[src/rtl/ser_cmd_master.sv]
`default_nettype none
// ============================================================================
// Module   : ser_cmd_master
// Purpose  : Upstream driver for the serial memory slave. Turns parallel
//            read/write requests into contiguous fixed-length serial frames
//            on sdo and captures read data returned on sdi. Frames never
//            stop; idle slots carry all-zero NOP frames.
// Ports    : clk, rst (sync, active-high)
//            req_valid/req_ready/req_we/req_addr/req_wdata : command input
//            rsp_valid/rsp_rdata : read response (1-cycle pulse, held data)
//            sdo : serial out to slave din (flop output)
//            sdi : serial in from slave dout
//            frame_sof : high during slot 0 of every frame
// Config   : SER_MASTER_FIFO_EN - replaces the single hold register with a
//            4-entry command FIFO.
// Revision : 1.0 - initial release
// ============================================================================
module ser_cmd_master #(
  parameter int ADDR_W   = 5,
  parameter int DATA_W   = 16,
  parameter int PAD_BITS = 2,
  parameter int RD_LAT   = 1
) (
  input  logic              clk,
  input  logic              rst,
  input  logic              req_valid,
  output logic              req_ready,
  input  logic              req_we,
  input  logic [ADDR_W-1:0] req_addr,
  input  logic [DATA_W-1:0] req_wdata,
  output logic              rsp_valid,
  output logic [DATA_W-1:0] rsp_rdata,
  output logic              sdo,
  input  logic              sdi,
  output logic              frame_sof
);

  localparam int              c_FRAME     = ADDR_W + 1 + PAD_BITS + DATA_W + 1;
  localparam int              c_KW        = $clog2(c_FRAME);
  localparam logic [c_KW-1:0] c_K_LAST    = c_KW'(c_FRAME - 1);
  // Read data arrives RD_LAT cycles after the matching data-bit slot.
  localparam logic [c_KW-1:0] c_CAP_FIRST = c_KW'(ADDR_W + 1 + PAD_BITS + RD_LAT);
  localparam logic [c_KW-1:0] c_CAP_LAST  = c_KW'(ADDR_W + PAD_BITS + DATA_W + RD_LAT);

  typedef enum logic [1:0] {
    RUN_NOP = 2'd0,
    RUN_RD  = 2'd1,
    RUN_WR  = 2'd2
  } state_t;

  state_t              r_state;
  logic [c_KW-1:0]     r_k;
  logic [c_FRAME-1:0]  r_sr;
  logic                r_sof;
  logic                r_rsp_valid;
  logic [DATA_W-1:0]   r_cap;
  logic [DATA_W-1:0]   r_rdata;

  logic                w_launch;
  logic                w_fire;
  logic                w_bypass;
  logic                w_push;
  logic                w_pop;
  logic                w_q_valid;
  logic                w_q_we;
  logic [ADDR_W-1:0]   w_q_addr;
  logic [DATA_W-1:0]   w_q_wdata;
  logic                w_ld_valid;
  logic                w_ld_we;
  logic [ADDR_W-1:0]   w_ld_addr;
  logic [DATA_W-1:0]   w_ld_wdata;
  logic [c_FRAME-1:0]  w_ld_frame;
  logic                w_cap_en;
  logic                w_cap_last;

  assign w_launch = (r_k == c_K_LAST);
  assign w_fire   = req_valid & req_ready;
  // A request may skip the queue only when nothing is waiting ahead of it.
  assign w_bypass = w_launch & w_fire & ~w_q_valid;
  assign w_push   = w_fire & ~w_bypass;
  assign w_pop    = w_launch & w_q_valid;

`ifdef SER_MASTER_FIFO_EN
  localparam int c_DEPTH = 4;

  logic              r_fifo_we    [c_DEPTH];
  logic [ADDR_W-1:0] r_fifo_addr  [c_DEPTH];
  logic [DATA_W-1:0] r_fifo_wdata [c_DEPTH];
  logic [1:0]        r_wp;
  logic [1:0]        r_rp;
  logic [2:0]        r_cnt;

  assign w_q_valid = (r_cnt != 3'd0);
  assign w_q_we    = r_fifo_we[r_rp];
  assign w_q_addr  = r_fifo_addr[r_rp];
  assign w_q_wdata = r_fifo_wdata[r_rp];
  // When full, the launch slot pops the head, so a push can share that cycle.
  assign req_ready = (r_cnt != 3'd4) | w_launch;

  always_ff @(posedge clk) begin
    if (w_push) begin
      r_fifo_we[r_wp]    <= req_we;
      r_fifo_addr[r_wp]  <= req_addr;
      r_fifo_wdata[r_wp] <= req_wdata;
    end
  end

  always_ff @(posedge clk) begin
    if (rst) begin
      r_wp  <= 2'd0;
      r_rp  <= 2'd0;
      r_cnt <= 3'd0;
    end else begin
      if (w_push) r_wp <= r_wp + 2'd1;
      if (w_pop)  r_rp <= r_rp + 2'd1;
      case ({w_push, w_pop})
        2'b10:   r_cnt <= r_cnt + 3'd1;
        2'b01:   r_cnt <= r_cnt - 3'd1;
        default: r_cnt <= r_cnt;
      endcase
    end
  end
`else
  logic              r_hold_valid;
  logic              r_hold_we;
  logic [ADDR_W-1:0] r_hold_addr;
  logic [DATA_W-1:0] r_hold_wdata;

  assign w_q_valid = r_hold_valid;
  assign w_q_we    = r_hold_we;
  assign w_q_addr  = r_hold_addr;
  assign w_q_wdata = r_hold_wdata;
  assign req_ready = ~r_hold_valid;

  always_ff @(posedge clk) begin
    if (rst)         r_hold_valid <= 1'b0;
    else if (w_push) r_hold_valid <= 1'b1;
    else if (w_pop)  r_hold_valid <= 1'b0;
  end

  always_ff @(posedge clk) begin
    if (w_push) begin
      r_hold_we    <= req_we;
      r_hold_addr  <= req_addr;
      r_hold_wdata <= req_wdata;
    end
  end
`endif

  // Next-frame source: queued command first, then a bypassing request,
  // otherwise a NOP (read of address 0 with all bits zero).
  always_comb begin
    w_ld_valid = 1'b0;
    w_ld_we    = 1'b0;
    w_ld_addr  = '0;
    w_ld_wdata = '0;
    if (w_q_valid) begin
      w_ld_valid = 1'b1;
      w_ld_we    = w_q_we;
      w_ld_addr  = w_q_addr;
      w_ld_wdata = w_q_wdata;
    end else if (w_fire) begin
      w_ld_valid = 1'b1;
      w_ld_we    = req_we;
      w_ld_addr  = req_addr;
      w_ld_wdata = req_wdata;
    end
  end

  assign w_ld_frame = {w_ld_addr, w_ld_we, {PAD_BITS{1'b0}},
                       (w_ld_we ? w_ld_wdata : {DATA_W{1'b0}}), 1'b0};

  assign w_cap_en   = (r_state == RUN_RD) && (r_k >= c_CAP_FIRST) && (r_k <= c_CAP_LAST);
  assign w_cap_last = (r_state == RUN_RD) && (r_k == c_CAP_LAST);

  // The whole frame is parallel-loaded into a shift register at the launch
  // slot, so sdo is a flop output already aligned with slot counter value k.
  always_ff @(posedge clk) begin
    if (rst) begin
      r_k         <= '0;
      r_state     <= RUN_NOP;
      r_sr        <= '0;
      r_sof       <= 1'b1;
      r_rsp_valid <= 1'b0;
      r_cap       <= '0;
      r_rdata     <= '0;
    end else begin
      r_k         <= w_launch ? '0 : r_k + 1'b1;
      r_sof       <= w_launch;
      r_rsp_valid <= 1'b0;
      if (w_launch) begin
        r_sr <= w_ld_frame;
        if (!w_ld_valid)   r_state <= RUN_NOP;
        else if (w_ld_we)  r_state <= RUN_WR;
        else               r_state <= RUN_RD;
      end else begin
        r_sr <= {r_sr[c_FRAME-2:0], 1'b0};
      end
      if (w_cap_en) r_cap <= {r_cap[DATA_W-2:0], sdi};
      if (w_cap_last) begin
        r_rsp_valid <= 1'b1;
        r_rdata     <= {r_cap[DATA_W-2:0], sdi};
      end
    end
  end

  assign sdo       = r_sr[c_FRAME-1];
  assign frame_sof = r_sof;
  assign rsp_valid = r_rsp_valid;
  assign rsp_rdata = r_rdata;

endmodule
`default_nettype wire

[config.mk]
export PLATFORM = ihp-sg13g2
export DESIGN_NAME = ser_cmd_master
export DESIGN_NICKNAME = d
export VERILOG_FILES = /design/src/rtl/ser_cmd_master.sv
export SDC_FILE = /design/constraint.sdc
export NUM_CORES = 1
export LEC_CHECK = 0
export BUFFER_PORTS_ARGS = -buffer_cell sg13g2_buf_2
export CORE_MARGIN = 25
export CORE_UTILIZATION = 40
export DETAILED_ROUTE_END_ITERATION = 16
export PLACE_DENSITY = 0.61
export SYNTH_ARGS = -nofsm -noshare
export SYNTH_HDL_FRONTEND = slang
export SYNTH_SLANG_ARGS = --single-unit
[constraint.sdc]
create_clock -name clk -period 1.2 [get_ports clk]
set_input_delay 0.06 -clock clk [delete_from_list [all_inputs] [get_ports clk]]
set_output_delay 0.06 -clock clk [all_outputs]
set_load 0.01 [all_outputs]
[ihp-sg13g2_excerpts/config.mk]
# Excerpt of ihp-sg13g2/config.mk
# The design's config.mk overrides what is set with ?=.
export DONT_USE_CELLS += \
sg13g2_lgcp_1 \
sg13g2_sighold \
sg13g2_slgcp_1 \
sg13g2_dfrbp_2
export CORE_MARGIN ?= 17.5
export PLACE_DENSITY ?= 0.65
export MIN_ROUTING_LAYER    ?= Metal2
export MAX_ROUTING_LAYER    ?= Metal5
[ihp-sg13g2_excerpts/tech.lef]
# Excerpt of ihp-sg13g2/lef/sg13g2_tech.lef
LAYER Metal1
  TYPE ROUTING ;
  DIRECTION HORIZONTAL ;
  PITCH 0.42 ;
  WIDTH 0.16 ;
END Metal1
LAYER Metal2
  TYPE ROUTING ;
  DIRECTION VERTICAL ;
  PITCH 0.48 ;
  WIDTH 0.20 ;
END Metal2
LAYER Metal3
  TYPE ROUTING ;
  DIRECTION HORIZONTAL ;
  PITCH 0.42 ;
  WIDTH 0.20 ;
END Metal3
LAYER Metal4
  TYPE ROUTING ;
  DIRECTION VERTICAL ;
  PITCH 0.48 ;
  WIDTH 0.20 ;
END Metal4
LAYER Metal5
  TYPE ROUTING ;
  DIRECTION HORIZONTAL ;
  PITCH 0.42 ;
  WIDTH 0.20 ;
END Metal5
# Excerpt of ihp-sg13g2/lef/sg13g2_stdcell.lef
SITE CoreSite
  CLASS CORE ;
  SIZE 0.48 BY 3.78 ;
END CoreSite
[ihp-sg13g2_excerpts/setRC.tcl]
# Excerpt of ihp-sg13g2/setRC.tcl
# Resistance in kohm and capacitance in pF, per um of wire. Final timing uses extracted values instead.
set_layer_rc -layer Metal2 -resistance 2.53519E-03 -capacitance 1.69121E-04
set_layer_rc -layer Metal3 -resistance 1.54329E-03 -capacitance 1.82832E-04
set_layer_rc -layer Metal4 -resistance 6.31424E-04 -capacitance 1.66454E-04
set_layer_rc -layer Metal5 -resistance 6.84051E-04 -capacitance 8.57431E-05
set_wire_rc -signal -resistance 2.07259E-03 -capacitance 1.73072E-04
set_wire_rc -clock -resistance 2.48603E-03 -capacitance 1.44812E-04
[ihp-sg13g2_excerpts/cells.lib]
/* Parts of the Liberty data used for synthesis and timing (excerpt, values as in the source).
   Cells: for some kinds of gate, the type with the most total area after synthesis (run 1). Some
   cells of the worst setup path after layout (run 1) are included. Some of that path's arcs have
   their delay table, in full. Other cells, attributes and tables are omitted. */
/* ihp-sg13g2/lib/sg13g2_stdcell_typ_1p20V_25C.lib */
library (sg13g2_stdcell_typ_1p20V_25C) {
  delay_model : table_lookup;
  capacitive_load_unit (1,pf);
  leakage_power_unit : "1pW";
  time_unit : "1ns";
  voltage_unit : "1V";
  nom_temperature : 25;
  nom_voltage : 1.2;
  operating_conditions (sg13g2_stdcell_typ_1p20V_25C) {
    process : 1;
    temperature : 25;
    voltage : 1.2;
  }
  lu_table_template (TIMING_DELAY_7x7ds1) {
    variable_1 : input_net_transition;
    variable_2 : total_output_net_capacitance;
  }
  cell (sg13g2_a21oi_1) {
    area : 9.072;
    cell_leakage_power : 114.477;
    pin (Y) {
      direction : "output";
      function : "!((A1*A2)+B1)";
      timing () {
        related_pin : "A2";
        timing_sense : negative_unate;
        timing_type : combinational;
        cell_rise (TIMING_DELAY_7x7ds1) {
          index_1 ("0.0186, 0.0966, 0.174, 0.3294, 0.6408, 1.263, 2.5074");
          index_2 ("0.001, 0.0234, 0.039, 0.0648, 0.108, 0.18, 0.3");
          values ( \
            "0.0549455, 0.186451, 0.276798, 0.42621, 0.675843, 1.09195, 1.7847", \
            "0.0831245, 0.219637, 0.310125, 0.459486, 0.709508, 1.12567, 1.81979", \
            "0.100136, 0.247476, 0.338835, 0.488364, 0.738427, 1.15533, 1.84734", \
            "0.12236, 0.296557, 0.393826, 0.546295, 0.796906, 1.21322, 1.90683", \
            "0.149599, 0.375366, 0.487611, 0.654506, 0.914106, 1.33362, 2.02739", \
            "0.180584, 0.486707, 0.627909, 0.826543, 1.11728, 1.56075, 2.26428", \
            "0.221985, 0.635455, 0.826465, 1.08257, 1.43728, 1.94731, 2.70578" \
          );
        }
      }
    }
    pin (A1) {
      direction : "input";
      capacitance : 0.00301392;
      rise_capacitance : 0.00298592;
      fall_capacitance : 0.00304192;
    }
    pin (A2) {
      direction : "input";
      capacitance : 0.00304949;
      rise_capacitance : 0.00309582;
      fall_capacitance : 0.00300316;
    }
    pin (B1) {
      direction : "input";
      capacitance : 0.00287829;
      rise_capacitance : 0.0029488;
      fall_capacitance : 0.00280779;
    }
  }
  cell (sg13g2_buf_2) {
    area : 9.072;
    pin (X) {
      direction : "output";
      function : "A";
      timing () {
        related_pin : "A";
        timing_sense : positive_unate;
        timing_type : combinational;
        cell_rise (TIMING_DELAY_7x7ds1) {
          index_1 ("0.0186, 0.0966, 0.174, 0.3294, 0.6408, 1.263, 2.5074");
          index_2 ("0.001, 0.0468, 0.078, 0.1296, 0.216, 0.36, 0.6");
          values ( \
            "0.0560683, 0.126202, 0.169967, 0.241918, 0.362315, 0.562233, 0.895548", \
            "0.0935084, 0.164723, 0.20844, 0.280341, 0.400506, 0.601202, 0.934418", \
            "0.117733, 0.190429, 0.234213, 0.306203, 0.42641, 0.626761, 0.960431", \
            "0.152792, 0.229717, 0.272788, 0.344359, 0.46425, 0.664215, 0.997503", \
            "0.200937, 0.287749, 0.330368, 0.401223, 0.520785, 0.719891, 1.05289", \
            "0.26609, 0.368462, 0.411913, 0.48229, 0.601108, 0.800279, 1.13212", \
            "0.354724, 0.48041, 0.528316, 0.600564, 0.719995, 0.917843, 1.24889" \
          );
        }
      }
    }
    pin (A) {
      direction : "input";
      capacitance : 0.00261926;
      rise_capacitance : 0.002663;
      fall_capacitance : 0.00257552;
    }
  }
  cell (sg13g2_dfrbpq_1) {
    area : 48.9888;
    cell_leakage_power : 510.516;
    pin (Q) {
      direction : "output";
      function : "IQ";
      timing () {
        related_pin : "CLK";
        timing_sense : non_unate;
        timing_type : rising_edge;
        cell_fall (TIMING_DELAY_7x7ds1) {
          index_1 ("0.0186, 0.0966, 0.174, 0.3294, 0.6408, 1.263, 2.5074");
          index_2 ("0.001, 0.0234, 0.039, 0.0648, 0.108, 0.18, 0.3");
          values ( \
            "0.154285, 0.209118, 0.243731, 0.300859, 0.396453, 0.555453, 0.820278", \
            "0.191894, 0.246853, 0.281603, 0.338701, 0.434144, 0.593605, 0.857955", \
            "0.217177, 0.272107, 0.306819, 0.363899, 0.459339, 0.618299, 0.883161", \
            "0.253708, 0.308658, 0.343414, 0.400468, 0.495945, 0.654813, 0.919667", \
            "0.304544, 0.359502, 0.394272, 0.451322, 0.546755, 0.705678, 0.97054", \
            "0.373717, 0.428682, 0.463415, 0.520528, 0.615938, 0.774976, 1.03977", \
            "0.460282, 0.51517, 0.549932, 0.607023, 0.702482, 0.861511, 1.12629" \
          );
        }
      }
    }
    pin (CLK) {
      direction : "input";
      capacitance : 0.00276968;
      rise_capacitance : 0.00296935;
      fall_capacitance : 0.00253673;
    }
    pin (D) {
      direction : "input";
      capacitance : 0.00141962;
      rise_capacitance : 0.00140953;
      fall_capacitance : 0.00142972;
    }
    pin (RESET_B) {
      direction : "input";
      capacitance : 0.00508666;
      rise_capacitance : 0.00509659;
      fall_capacitance : 0.00507838;
    }
    ff (IQ,IQN) {
      clear : "RESET_B'";
      clocked_on : "CLK";
      next_state : "D";
    }
  }
  cell (sg13g2_mux2_1) {
    area : 18.144;
    cell_leakage_power : 246.339;
    pin (X) {
      direction : "output";
      function : "(!S*A0)+(S*A1)";
    }
    pin (A0) {
      direction : "input";
      capacitance : 0.00278055;
      rise_capacitance : 0.00282301;
      fall_capacitance : 0.00273808;
    }
    pin (A1) {
      direction : "input";
      capacitance : 0.00288461;
      rise_capacitance : 0.0029269;
      fall_capacitance : 0.00284232;
    }
    pin (S) {
      direction : "input";
      capacitance : 0.00505031;
      rise_capacitance : 0.00509659;
      fall_capacitance : 0.00500403;
    }
  }
  cell (sg13g2_nand2_1) {
    area : 7.2576;
    cell_leakage_power : 81.2456;
    pin (Y) {
      direction : "output";
      function : "!(A*B)";
    }
    pin (A) {
      direction : "input";
      capacitance : 0.00288593;
      rise_capacitance : 0.00292764;
      fall_capacitance : 0.00284422;
    }
    pin (B) {
      direction : "input";
      capacitance : 0.00297812;
      rise_capacitance : 0.00309603;
      fall_capacitance : 0.0028602;
    }
  }
}
After elaboration in Yosys (flattened, before gate mapping)
Cells that the tools add are included.
Word-level totals
  bits in registers: 88
  bits of input ports: 26
  output and inout bits: 20
  word-level logic and storage cells: 44
Cells by class
  add/sub/neg operators: 1
  order comparisons: 2
  equal/unequal tests: 2
  mux-type cells: 15
  bitwise logic cells: 7
  reductions and logical operators: 5
Operators with widths (number)
  $mux 16: 3
  $mux 25: 1
  $mux 5: 2
  $mux 1: 7
  $add 5x1->5 const B: 1
  $and 1x1->1: 5
  $eq 5x5->1 const B: 1
  $ge 5x4->1 const B: 1
  $le 5x5->1 const B: 1
  $mux 2: 2
  $logic_and 1x1->1: 3
  $eq 2x1->1 const B: 1
  $not 1->1: 2
  $reduce_bool 2->1: 1
  $reduce_or 2->1: 1

Logic depth before layout (Yosys ltp)
Gate-level depths: netlist (run 1).
  word-level depth: 7
  mapped depth: 8

Worst setup path after synthesis (run 1)
Ideal clock, no wire load.
  path type: reg-to-reg
  from: reg r_k[0]
  to: reg r_rdata[10] (netlist: rsp_rdata[10])
  setup time: 0.128 ns
  arrival: 0.927 ns
  setup slack: 0.145 ns
  cell stages (with the launch flop): 6
  path buffers: 1
  cells stage by stage: dfrbpq_1 -> or2_2 -> nor4_2 -> buf_8 -> nand2_2 -> a21oi_2
On the way
  longest elaborated chain between the ends: 2
Ends and longest elaborated chain
  from (decl): line 52  | logic [c_KW-1:0] r_k;
  from (signal assigned): line 188  | r_k <= w_launch ? '0 : r_k + 1'b1;
  $eq 5x5->1: line 174  | assign w_cap_last = (r_state == RUN_RD) && (r_k == c_CAP_LAST);
  $logic_and 1x1->1: line 174
  to (signal assigned): line 202  | r_rdata <= {r_cap[DATA_W-2:0], sdi};
  to (decl): line 57  | logic [DATA_W-1:0] r_rdata;
No other way between the ends.
A chain may end at the register's enable or synchronous reset.

Worst setup path after layout (run 1)
  from: reg r_k[1]
  to: reg r_cap[6]
On the way
  longest elaborated chain between the ends: 3
  elaborated cells between the ends (all ways): 4
  classes of those cells: 2 x order compare; 2 x reduce/logical
Ends and longest elaborated chain
  $ge 5x4->1: line 173  | assign w_cap_en = (r_state == RUN_RD) && (r_k >= c_CAP_FIRST) && (r_k <= c_CAP_LAST);
  $logic_and 1x1->1: line 173
  $logic_and 1x1->1 *: line 173
  to (signal assigned): line 199  | if (w_cap_en) r_cap <= {r_cap[DATA_W-2:0], sdi};
  to (decl): line 56  | logic [DATA_W-1:0] r_cap;
Mark *: on every way between the ends. The rest lies on a longest branch, timed or not.

Cells and area after synthesis (run 1), for the excerpt's cell types
Cells by type
  dfrbpq_1: number 87, area of all instances 4262.0 um^2
  mux2_1: number 22, area of all instances 399.2 um^2
  a21oi_1: number 41, area of all instances 372.0 um^2
  nand2_1: number 38, area of all instances 275.8 um^2
  buf_2: number 11, area of all instances 99.8 um^2
  types not in the excerpt (30): number 171, area of all instances 1768.4 um^2
  total: number 370, area of all instances 7177.2 um^2

Cell delays on the worst setup path of the routed design (run 1)
Loads are pin plus wire capacitance. Wire resistance can move a delay away from a plain table lookup.
Start of the path
  path type: reg-to-reg
  clock arrival at the launching flip-flop: 0.3291 ns
Arc by arc
  dfrbpq_1: timing arc CLK -> Q, edge in and out rise -> fall, wire delay to the input 0.0000 ns, input slew 0.0337 ns, fanout 6, load capacitance 0.0273 pF, arc delay 0.2249 ns
  or3_2: timing arc A -> X, edge in and out fall -> fall, wire delay to the input 0.0001 ns, input slew 0.0895 ns, fanout 4, load capacitance 0.0183 pF, arc delay 0.2263 ns
  nand4_1: timing arc C -> Y, edge in and out fall -> rise, wire delay to the input 0.0001 ns, input slew 0.0632 ns, fanout 1, load capacitance 0.0036 pF, arc delay 0.0595 ns
  buf_2: timing arc A -> X, edge in and out rise -> rise, wire delay to the input 0.0000 ns, input slew 0.0443 ns, fanout 8, load capacitance 0.0402 pF, arc delay 0.1284 ns
  buf_2: timing arc A -> X, edge in and out rise -> rise, wire delay to the input 0.0006 ns, input slew 0.0909 ns, fanout 8, load capacitance 0.0364 pF, arc delay 0.1452 ns
  nand3_1: timing arc C -> Y, edge in and out rise -> fall, wire delay to the input 0.0003 ns, input slew 0.0840 ns, fanout 1, load capacitance 0.0056 pF, arc delay 0.1076 ns
  a21oi_1: timing arc A2 -> Y, edge in and out fall -> rise, wire delay to the input 0.0001 ns, input slew 0.0780 ns, fanout 1, load capacitance 0.0048 pF, arc delay 0.0993 ns
End of the path
  arrival: 1.3216 ns
  data required time: 1.4031 ns
  setup slack: 0.0816 ns

==> results of run 1 <==
## cell type report
type | instances | area, µm² | area share [%]
timing repair buffer | 118 | 1200 | 13.1
tie | 87 | 631 | 6.90
inverter | 9 | 50.8 | 0.555
clock inverter | 9 | 49.0 | 0.535
sequential | 87 | 4260 | 46.6
clock buffer | 17 | 392 | 4.28
multi-input combinational | 240 | 2570 | 28.0
## power by group through the flow
stage          clock, mW  combinational, mW  sequential [mW]
2_1_floorplan          0              0.225             4.12
4_1_cts             1.83              0.355             4.09
6_report            1.77              0.358             4.10
3_3_place_gp           0              0.301             4.13
5_1_grt             1.93              0.396             4.10
3_5_place_dp           0              0.303             4.14
## flip-flops by register name, summed over array words and instances, names as in the netlist
register	cells
rsp_valid	1
rsp_rdata	16
r_hold_valid	1
r_state	2
r_cap	15
r_sr	24
r_k	5
r_hold_addr	5
r_hold_wdata	16
frame_sof	1
r_hold_we	1
## per-layer routing
metal   wire length [µm]  share of wire [%]  track usage [%]  up-vias
Metal1                 -                  -                -     1672
Metal4               176                1.4                0        0
Metal5                 0                  0                0        -
Metal2              7020                 57             13.2     1317
Metal3              5120                 42             7.85       38
## worst paths after layout
check | startpoint | endpoint | slack (ns) | depth (start not counted)
worst min-delay path | r_sr[16]$_SDFF_PP0_ | r_sr[17]$_SDFF_PP0_ | 0.26 | 1
worst max-delay path | r_k[1]$_SDFF_PP0_ | r_cap[6]$_SDFFE_PP0P_ | 0.08 | 6
worst max register to register | r_k[1]$_SDFF_PP0_ | r_cap[6]$_SDFFE_PP0P_ | 0.08 | 6
worst min register to register | r_sr[16]$_SDFF_PP0_ | r_sr[17]$_SDFF_PP0_ | 0.26 | 1
## stage by stage
| stage | instances | utilization (%) | worst slack, ns | cell area [µm²] | total power, mW |
|---|---|---|---|---|---|
| 6_report | 567 | 51.8 | 0.0816 | 9150 | 6.22 |
| 5_1_grt | 567 | 51.8 | 0.00233 | 9150 | 6.43 |
| 4_1_cts | 562 | 51.5 | 0.00505 | 9090 | 6.28 |
| 2_1_floorplan | 456 | - | 0.145 | 7800 | 4.35 |
| 3_5_place_dp | 511 | 46.7 | 0.0314 | 8240 | 4.44 |
| 3_3_place_gp | 511 | 46.7 | 0.0393 | 8240 | 4.43 |
## kinds of logic after synthesis
group	Yosys count	synth area share, %
AO/OA/AOI/OAI	94	13.8
XOR/XNOR	2	0.404
buffers and inverters	42	4.85
flip-flops	87	59.4
multiplexers	22	5.56
other	1	0.101
AND/OR/NAND/NOR	122	15.9
## cell usage in the layout, fill, tap and decap left out, types with 2 or more instances in the layout
cell           count
dfrbpq_1          86
tiehi             87
dlygate4sd3_1     25
buf_8             16
buf_2             61
a21oi_2           11
buf_1             31
nand3b_1          16
and2_1             3
nor2b_1            3
mux2_1            22
nor2_1            14
a21oi_1           41
a22oi_1           16
nor3_1             8
buf_4              2
nor4_1             2
a21o_1             2
nand2_2           11
nand4_1            2
a221oi_1           7
inv_1             17
nand2_1           38
nand3_1           16
o21ai_1           16
## worst max-delay path: cells and delay by family, from the launching register on
family / cells / cell delay [ns]
buffers and inverters: 2 / 0.28
DFF: 1 / 0.22
and+or+nand+nor: 3 / 0.40
AOI/OAI and AO/OA: 1 / 0.10
## what timing repair did
action | CTS | global route
resized for setup | 0 | 12
setup endpoints to repair | 0 | 50
setup buffers | 0 | 5
hold buffers | 25 | 0
endpoints found under the hold margin | 34 | 0
==> out/metrics.csv, run 1 <==
metric;value;unit
fin_crit;1.12;ns
taps;0;
drc_errors;0;
core_area;17700;µm²
path_max_fanout;8;
hold_path_class;flip-flop to flip-flop;
pwr-share-clk;28.4;%
nets;586;
numCtsBuffers;17;
cts.sinks;87;
gr-usage-all-layers;5.11;%
syn_area;7180;µm²
ant_nets;0;
crit_arrival;1.32;ns
slew_violations;0;
finClkSkew;0.00309;ns
grt_overflow;0;
grt_pass1_wl;19900;µm
clk_pin_slew;0.04;ns
slowest_delay;0.23;ns
rows;35;
gp_congestion;0.490;
p_leak;579;nW
cp-start-kind;flip-flop;
die_h;184;µm
wl_per_cell;21.7;µm
max-slew-margin-rel;91.4;%
htree_levels;4;
cp-end-kind;flip-flop;
grt_pass1_vias;3218;
drt-vias-per-instance;5.34;
whs;0.259;ns
finalSetupTns;0;ns
drv_cap;0;
io_buffers;45;
synth_most_common_cell;dfrbpq_1;
synth-seq-cells;87;
worstMarginPinSlew;0.215;ns
synthDominantCellAreaShare;59.4;%
num_vias;3027;
cts_tree;done;
seq_power_share;65.9;%
synth_area_leaders;dfrbpq_1 (59%), mux2_1 (5.6%), a21oi_1 (5.2%);
drt_iter0_drc;128;
p_sw;945;µW
grt_max_degree;17;
required;1.40;ns
ir_drop;0.0194;V
finalSetupViolations;0;
num-fill-cells;996;
die_area;33800;µm²
synthDistinctLibCells;35;
violations;max-fanout violations;
clk_latency;0.33;ns
synth_top_area_cell;dfrbpq_1;
combPwrFrac;5.8;%
clockBufferDepth;2;
yosysWarnings;1;
post-dp-hpwl;9220;µm
critPathSlowestCell;or3_2;
internal_power;5.27;mW
rsz0062_at_grt;false;
syn_to_final_growth;27.5;%
power.density;679;nW/µm²
first_pass_iters;4;
antenna_cells;0;
synthCells;370;
wl;12300;µm
drive_gt1_share;19.4;%
start_util;40.7;%
path_cells;or3_2 -> nand4_1 -> buf_2 -> buf_2 -> nand3_1 -> a21oi_1;
num_io_pins;46;
cts-root-buf;buf_4;
outcome;finished, violations left;
crit_type;flip-flop to flip-flop;
synth_commonest_cells;dfrbpq_1 (87), a21oi_1 (41), nand2_1 (38), mux2_1 (22), buf_1 (18);
fp.dieW;184;µm
fmax;0.894;GHz
hold_violations;0;
cpMostUsedCell;buf_2;
drv_fanout;1;
antenna_found_initial;0;
fin_crit_sh;93.2;%
synth_area_per_cell;19.4;µm²
ys_seq_area_share;59.4;%
p_sw_share;15.2;%
yosys_most_used_dff;dfrbpq_1;
(Power assumes the default switching activity.)
==> inputs of run 2 (changes only) <==
==> constraint.sdc (replaced) <==
create_clock -name clk -period 1.2 [get_ports clk]
set_input_delay 0.12 -clock clk [delete_from_list [all_inputs] [get_ports clk]]
set_output_delay 0.12 -clock clk [all_outputs]
set_load 0.01 [all_outputs]
==> run 2 against run 1 <==
- via count fell by 0.59%
- largest cell class unchanged
- count of clock-buffer cells in the layout did not move
- clock skew rose by 0.0038 ns
- total power rose by 0.49%
- sequential share of layout area fell by 0.30 points
- hold slack got worse by 0.21 ns
- the flow still finishes with violations (max-fanout violations)
- design area rose by 0.73%
- maximum frequency barely moved
- critical path type is now primary input to flip-flop
==> out/metrics.csv, run 2 (same netlist as run 1, synthesis figures left out) <==
metric;value;unit;change
outcome;finished, violations left;;
violations;max-fanout violations;;
p_sw;970;µW;+2.7%
largest_register_ffs;24;;unchanged
numCtsBuffers;17;;unchanged
max-slew-margin-rel;87.2;%;-4.3 points
cp-start-kind;primary input;;
num_io_pins;46;;unchanged
wl;12500;µm;+1.2%
grt_overflow;0;;unchanged
cts_tree;done;;
ir_drop;0.00908;V;-53%
gr-usage-all-layers;5.20;%;+0.090 points
clk_latency;0.34;ns;about the same
cp-end-kind;flip-flop;;
slew_violations;0;;unchanged
cts.sinks;87;;unchanged
clockBufferDepth;2;;unchanged
post-dp-hpwl;9380;µm;+1.7%
path_max_fanout;8;;unchanged
core_area;17700;µm²;unchanged
power.density;678;nW/µm²;-0.24%
htree_levels;4;;unchanged
wl_per_cell;21.9;µm;+0.85%
drive_gt1_share;19.3;%;-0.068 points
die_area;33800;µm²;unchanged
grt_max_degree;17;;unchanged
postLayoutCellArea;9220;µm²;+0.73%
ant_nets;0;;unchanged
finalSetupViolations;0;;unchanged
drv_cap;0;;unchanged
dr_wl_metal4;85;µm;-52%
pwr-share-clk;28.6;%;+0.2 points
regMostFlops;r_sr;;
drv_fanout;1;;unchanged
finalWorstSetupSlack;0.0821;ns;+0.000550 ns
total_power;6.25;mW;+0.49%
combPwrFrac;5.8;%;about the same
hold_path_class;primary input to flip-flop;;
fin_crit_sh;93.2;%;about the same
gp_congestion;0.490;;about the same
grt_pass1_wl;20100;µm;+0.94%
routed-wl-metal3;5200;µm;+1.6%
antenna_cells;0;;unchanged
drt-vias-per-instance;5.29;;-0.94%
p_leak;577;nW;-0.34%
clk_pin_slew;0.04;ns;about the same
drt_iter0_drc;86;;-33%
syn_to_final_growth;28.5;%;
final_cell_mix;tiehi (87), dfrbpq_1 (84), buf_2 (55);;
finalSetupTns;0;ns;unchanged
antenna_found_initial;0;;unchanged
grt_pass1_vias;3183;;-1.1%
finClkSkew;0.00694;ns;+0.00385 ns
final_cells;569;;+0.35%
dp_cells;513;;+0.39%
crit_type;primary input to flip-flop;;
fp.dieW;184;µm;unchanged
cts-root-buf;buf_4;;
fin_crit;1.12;ns;-0.000550 ns
die_h;184;µm;unchanged
final_core_util;52.2;%;+0.38 points
rows;35;;unchanged
final_common_cell;tiehi;;
drc_errors;0;;unchanged
first_pass_iters;4;;unchanged
fmax;0.895;GHz;about the same
place_ws;0.0464;ns;+0.0150 ns
worstMarginPinSlew;0.322;ns;+0.107 ns
p_sw_share;15.5;%;+0.33 points
num_vias;3009;;-0.59%
whs;0.0453;ns;-0.214 ns
wl_metal2;7180;µm;+2.2%
taps;0;;unchanged
start_util;40.7;%;unchanged
seq_power_share;65.6;%;-0.3 points
crit_arrival;1.32;ns;about the same
postPlaceCellArea;8320;µm²;+1.0%
nets;588;;+0.34%
internal_power;5.28;mW;about the same
hold_violations;0;;unchanged
io_buffers;45;;unchanged
required;1.41;ns;about the same
==> run 2: cell types whose count changed in the layout (fill, tap and decap cells not counted) <==
| cell | change |
|---|---|
| nor2b_1 | +1 |
| dfrbpq_1 | -2 |
| buf_8 | +4 |
| buf_2 | -6 |
| nor2b_2 | -1 |
| buf_4 | +1 |
| buf_1 | +4 |
| dlygate4sd3_1 | -1 |
| dfrbpq_2 | +2 |
==> run 2: timing repair <==
action                                  4_1_cts  5_1_grt
resized for setup                             0        8
hold buffers                                 24        0
setup buffers                                 0        6
endpoints found under the setup margin        0       52
endpoints found under the hold margin        26        0
==> run 2: power groups by stage <==
stage                     clock (mW)  combinational (mW)  sequential (mW)
after CTS                       1.84               0.363             4.09
after detailed placement           0               0.313             4.14
final                           1.79               0.364             4.10
after global routing            1.95               0.402             4.10
after global placement             0               0.307             4.13
after floorplan                    0               0.225             4.12
==> run 2: worst max-delay path, cell delays in order <==
cell	delay [ns]
dlygate4sd3_1	0.35
buf_2	0.08
nor2b_1	0.24
a21o_1	0.18
buf_1	0.15
nand3b_1	0.12
a21oi_1	0.08
==> run 2: final cells by class <==
type	count	area, µm²
fillers	991	8430
clock inverters	9	49.0
flip-flops and latches	87	4270
tie cells	87	631
clock buffers	17	392
inverters	9	50.8
repair buffers	120	1270
multi-input cells	240	2560
==> run 2: worst paths after layout <==
| check | start | to | slack, ns | depth (start not counted) |
|---|---|---|---|---|
| setup / recovery | req_valid | r_sr[15]$_SDFF_PP0_ | 0.08 | 7 |
| hold / removal | rst | r_sr[17]$_SDFF_PP0_ | 0.05 | 3 |
| setup reg to reg | r_k[2]$_SDFF_PP0_ | r_hold_wdata[12]$_DFFE_PP_ | 0.09 | 6 |
| hold reg to reg | r_sr[16]$_SDFF_PP0_ | r_sr[17]$_SDFF_PP0_ | 0.26 | 1 |
==> run 2: per-layer routing <==
layer   global-route usage, %  part of all wire [%]
Metal5                      0                     0
Metal4                      0                  0.68
Metal3                   7.86                    42
Metal2                   13.6                    58
==> inputs of run 3 (changes only) <==
Settings changed: CELL_PAD_IN_SITES_DETAIL_PLACEMENT set to 0, CELL_PAD_IN_SITES_GLOBAL_PLACEMENT set to 1, PLACE_DENSITY 0.61 to 0.71.
==> run 3 against run 2 <==
- the run still ends with max-fanout violations unresolved
- via count rose by 0.90%
- sequential cell count unchanged
- register-to-register slack about the same
- critical path depth decreased by 1
- routed wire length grew 0.55%
- clock power hardly changed
- count of clock-buffer cells in the layout stayed put
==> out/metrics.csv, run 3 (same netlist as run 1, synthesis figures left out) <==
metric;value;unit;change
drv_cap;0;;unchanged
drc_errors;0;;unchanged
grt_max_degree;17;;unchanged
num_io_pins;46;;unchanged
path_delay_family;simple AND/OR/NAND/NOR gates;;
nets;593;;+0.85%
htree_levels;4;;unchanged
rows;35;;unchanged
taps;0;;unchanged
syn_to_final_growth;29.1;%;
grt_overflow;0;;unchanged
ant_nets;0;;unchanged
ir_drop;0.00650;V;-28%
final_common_cell;tiehi;;
start_util;40.7;%;unchanged
fmax;0.904;GHz;+1.0%
first_pass_iters;4;;unchanged
final_core_util;52.5;%;+0.28 points
crit_arrival;1.32;ns;about the same
grt_pass1_wl;20400;µm;+1.7%
finalSetupViolations;0;;unchanged
path_max_fanout;6;;-2
worstMarginPinSlew;0.226;ns;-0.0953 ns
gp_congestion;0.486;;-0.78%
die_area;33800;µm²;unchanged
wl_per_cell;21.8;µm;-0.32%
fin_crit_sh;92.2;%;-0.96 points
crit_type;flip-flop to flip-flop;;
largest_register_ffs;24;;unchanged
dr_wl_metal4;90;µm;+5.9%
rsz0062_at_grt;false;;
num_vias;3036;;+0.90%
drt-vias-per-instance;5.29;;about the same
cpMostUsedCell;buf_1;;
crit_cells;6;;-1
fin_crit;1.11;ns;-0.0115 ns
cp-startpoint;r_k[0]$_SDFF_PP0_;;
cts_tree;done;;
drv_fanout;1;;unchanged
core_area;17700;µm²;unchanged
wl_metal2;7290;µm;+1.5%
critPathCapture;rsp_rdata[13]$_SDFFE_PP0P_;;
reg2reg_depth;6;;unchanged
path_cells;or2_2 -> nor4_2 -> buf_1 -> buf_1 -> nand2_2 -> a21oi_2;;
fp.dieW;184;µm;unchanged
final_cell_mix;tiehi (87), dfrbpq_1 (84), buf_2 (53);;
drt_iter0_drc;168;;+95%
routed-wl-metal3;5160;µm;-0.87%
io_buffers;45;;unchanged
violations;max-fanout violations;;
critPathSlowestCell;nor4_2;;
timing.critical_path.buf_inv;2;;-1
cts-root-buf;buf_4;;
wl;12500;µm;+0.55%
hold_path_class;flip-flop to flip-flop;;
max-slew-margin-rel;91.0;%;+3.8 points
p_leak;569;nW;-1.4%
r2r-end;rsp_rdata[13]$_SDFFE_PP0P_;;
cts.sinks;87;;unchanged
clockBufferDepth;2;;unchanged
post-dp-hpwl;9470;µm;+0.98%
finClkSkew;0.0111;ns;+0.00419 ns
rrSetupSlack;0.09;ns;about the same
clk_pin_slew;0.04;ns;about the same
power.density;676;nW/µm²;-0.26%
regMostFlops;r_sr;;
slew_violations;0;;unchanged
cp-start-kind;flip-flop;;
die_h;184;µm;unchanged
slowest_delay;0.22;ns;-0.13 ns
cp-end-kind;flip-flop;;
grt_pass1_vias;3270;;+2.7%
reg2reg_from;r_k[0]$_SDFF_PP0_;;
hold_violations;0;;unchanged
numCtsBuffers;17;;unchanged
antenna_cells;0;;unchanged
required;1.42;ns;about the same
drive_gt1_share;19.0;%;-0.34 points
antenna_found_initial;0;;unchanged
gr-usage-all-layers;5.32;%;+0.12 points
total_power;6.27;mW;+0.27%
clk_latency;0.34;ns;about the same
outcome;finished, violations left;;
==> run 3: metrics by stage <==
| stage | instance area, µm² | hold slack (ns) | std cells | setup WS [ns] | TNS (ns) |
|---|---|---|---|---|---|
| floorplan | 7800 | 0.224 | 456 | 0.145 | 0 |
| global placement | 8350 | 0.246 | 517 | -0.00960 | -0.00960 |
| detailed placement | 8350 | 0.250 | 517 | 0.00765 | 0 |
| CTS | 9200 | 0.259 | 568 | 0.0136 | 0 |
| global route | 9270 | 0.262 | 574 | 0.0127 | 0 |
| finish | 9270 | 0.258 | 574 | 0.0936 | 0 |
==> run 3: worst min path at each step <==
stage | start | end | slack [ns] | depth (start not counted)
after floorplan | req_valid | r_hold_valid$_SDFFE_PP0P_ | 0.22 | 2
after global placement | r_sr[16]$_SDFF_PP0_ | r_sr[17]$_SDFF_PP0_ | 0.25 | 1
after detailed placement | r_sr[17]$_SDFF_PP0_ | r_sr[18]$_SDFF_PP0_ | 0.25 | 1
after CTS | r_sr[16]$_SDFF_PP0_ | r_sr[17]$_SDFF_PP0_ | 0.26 | 1
after global routing | r_sr[17]$_SDFF_PP0_ | r_sr[18]$_SDFF_PP0_ | 0.26 | 1
final | r_sr[17]$_SDFF_PP0_ | r_sr[18]$_SDFF_PP0_ | 0.26 | 1
==> run 3: power breakdown <==
group	switching (mW)	total (mW)	internal (mW)
clock network	0.768	1.80	1.03
logic	0.165	0.374	0.208
registers	0.0448	4.09	4.05
==> run 3: cell type report <==
type	instances	area, µm²
timing repair buffer	125	1310
tie	87	631
multi-input combinational	240	2570
inverter	9	50.8
clock buffer	17	392
fill	1010	8380
clock inverter	9	49.0
sequential	87	4270
==> run 3: worst register-to-register path, stage delays in order, from the launching register on <==
cell and delay (ns):
dfrbpq_2 0.21, or2_2 0.17, nor4_2 0.22, buf_1 0.12, buf_1 0.13, nand2_2 0.07
a21oi_2 0.06
==> run 3: what timing repair did <==
item                                   CTS  global route
hold buffers                            25             0
pin swaps                                0             2
setup endpoints to repair                1            32
setup buffers                            0             6
endpoints found under the hold margin   27             0
resized for setup                        1             8
==> run 3: routing by layer <==
| metal | vias up | part of all wire, % | track usage (%) |
|---|---|---|---|
| Metal4 | 0 | 0.72 | 0 |
| Metal3 | 34 | 41 | 7.85 |
| Metal5 | - | 0 | 0 |
| Metal1 | 1679 | - | - |
| Metal2 | 1323 | 58 | 14.1 |
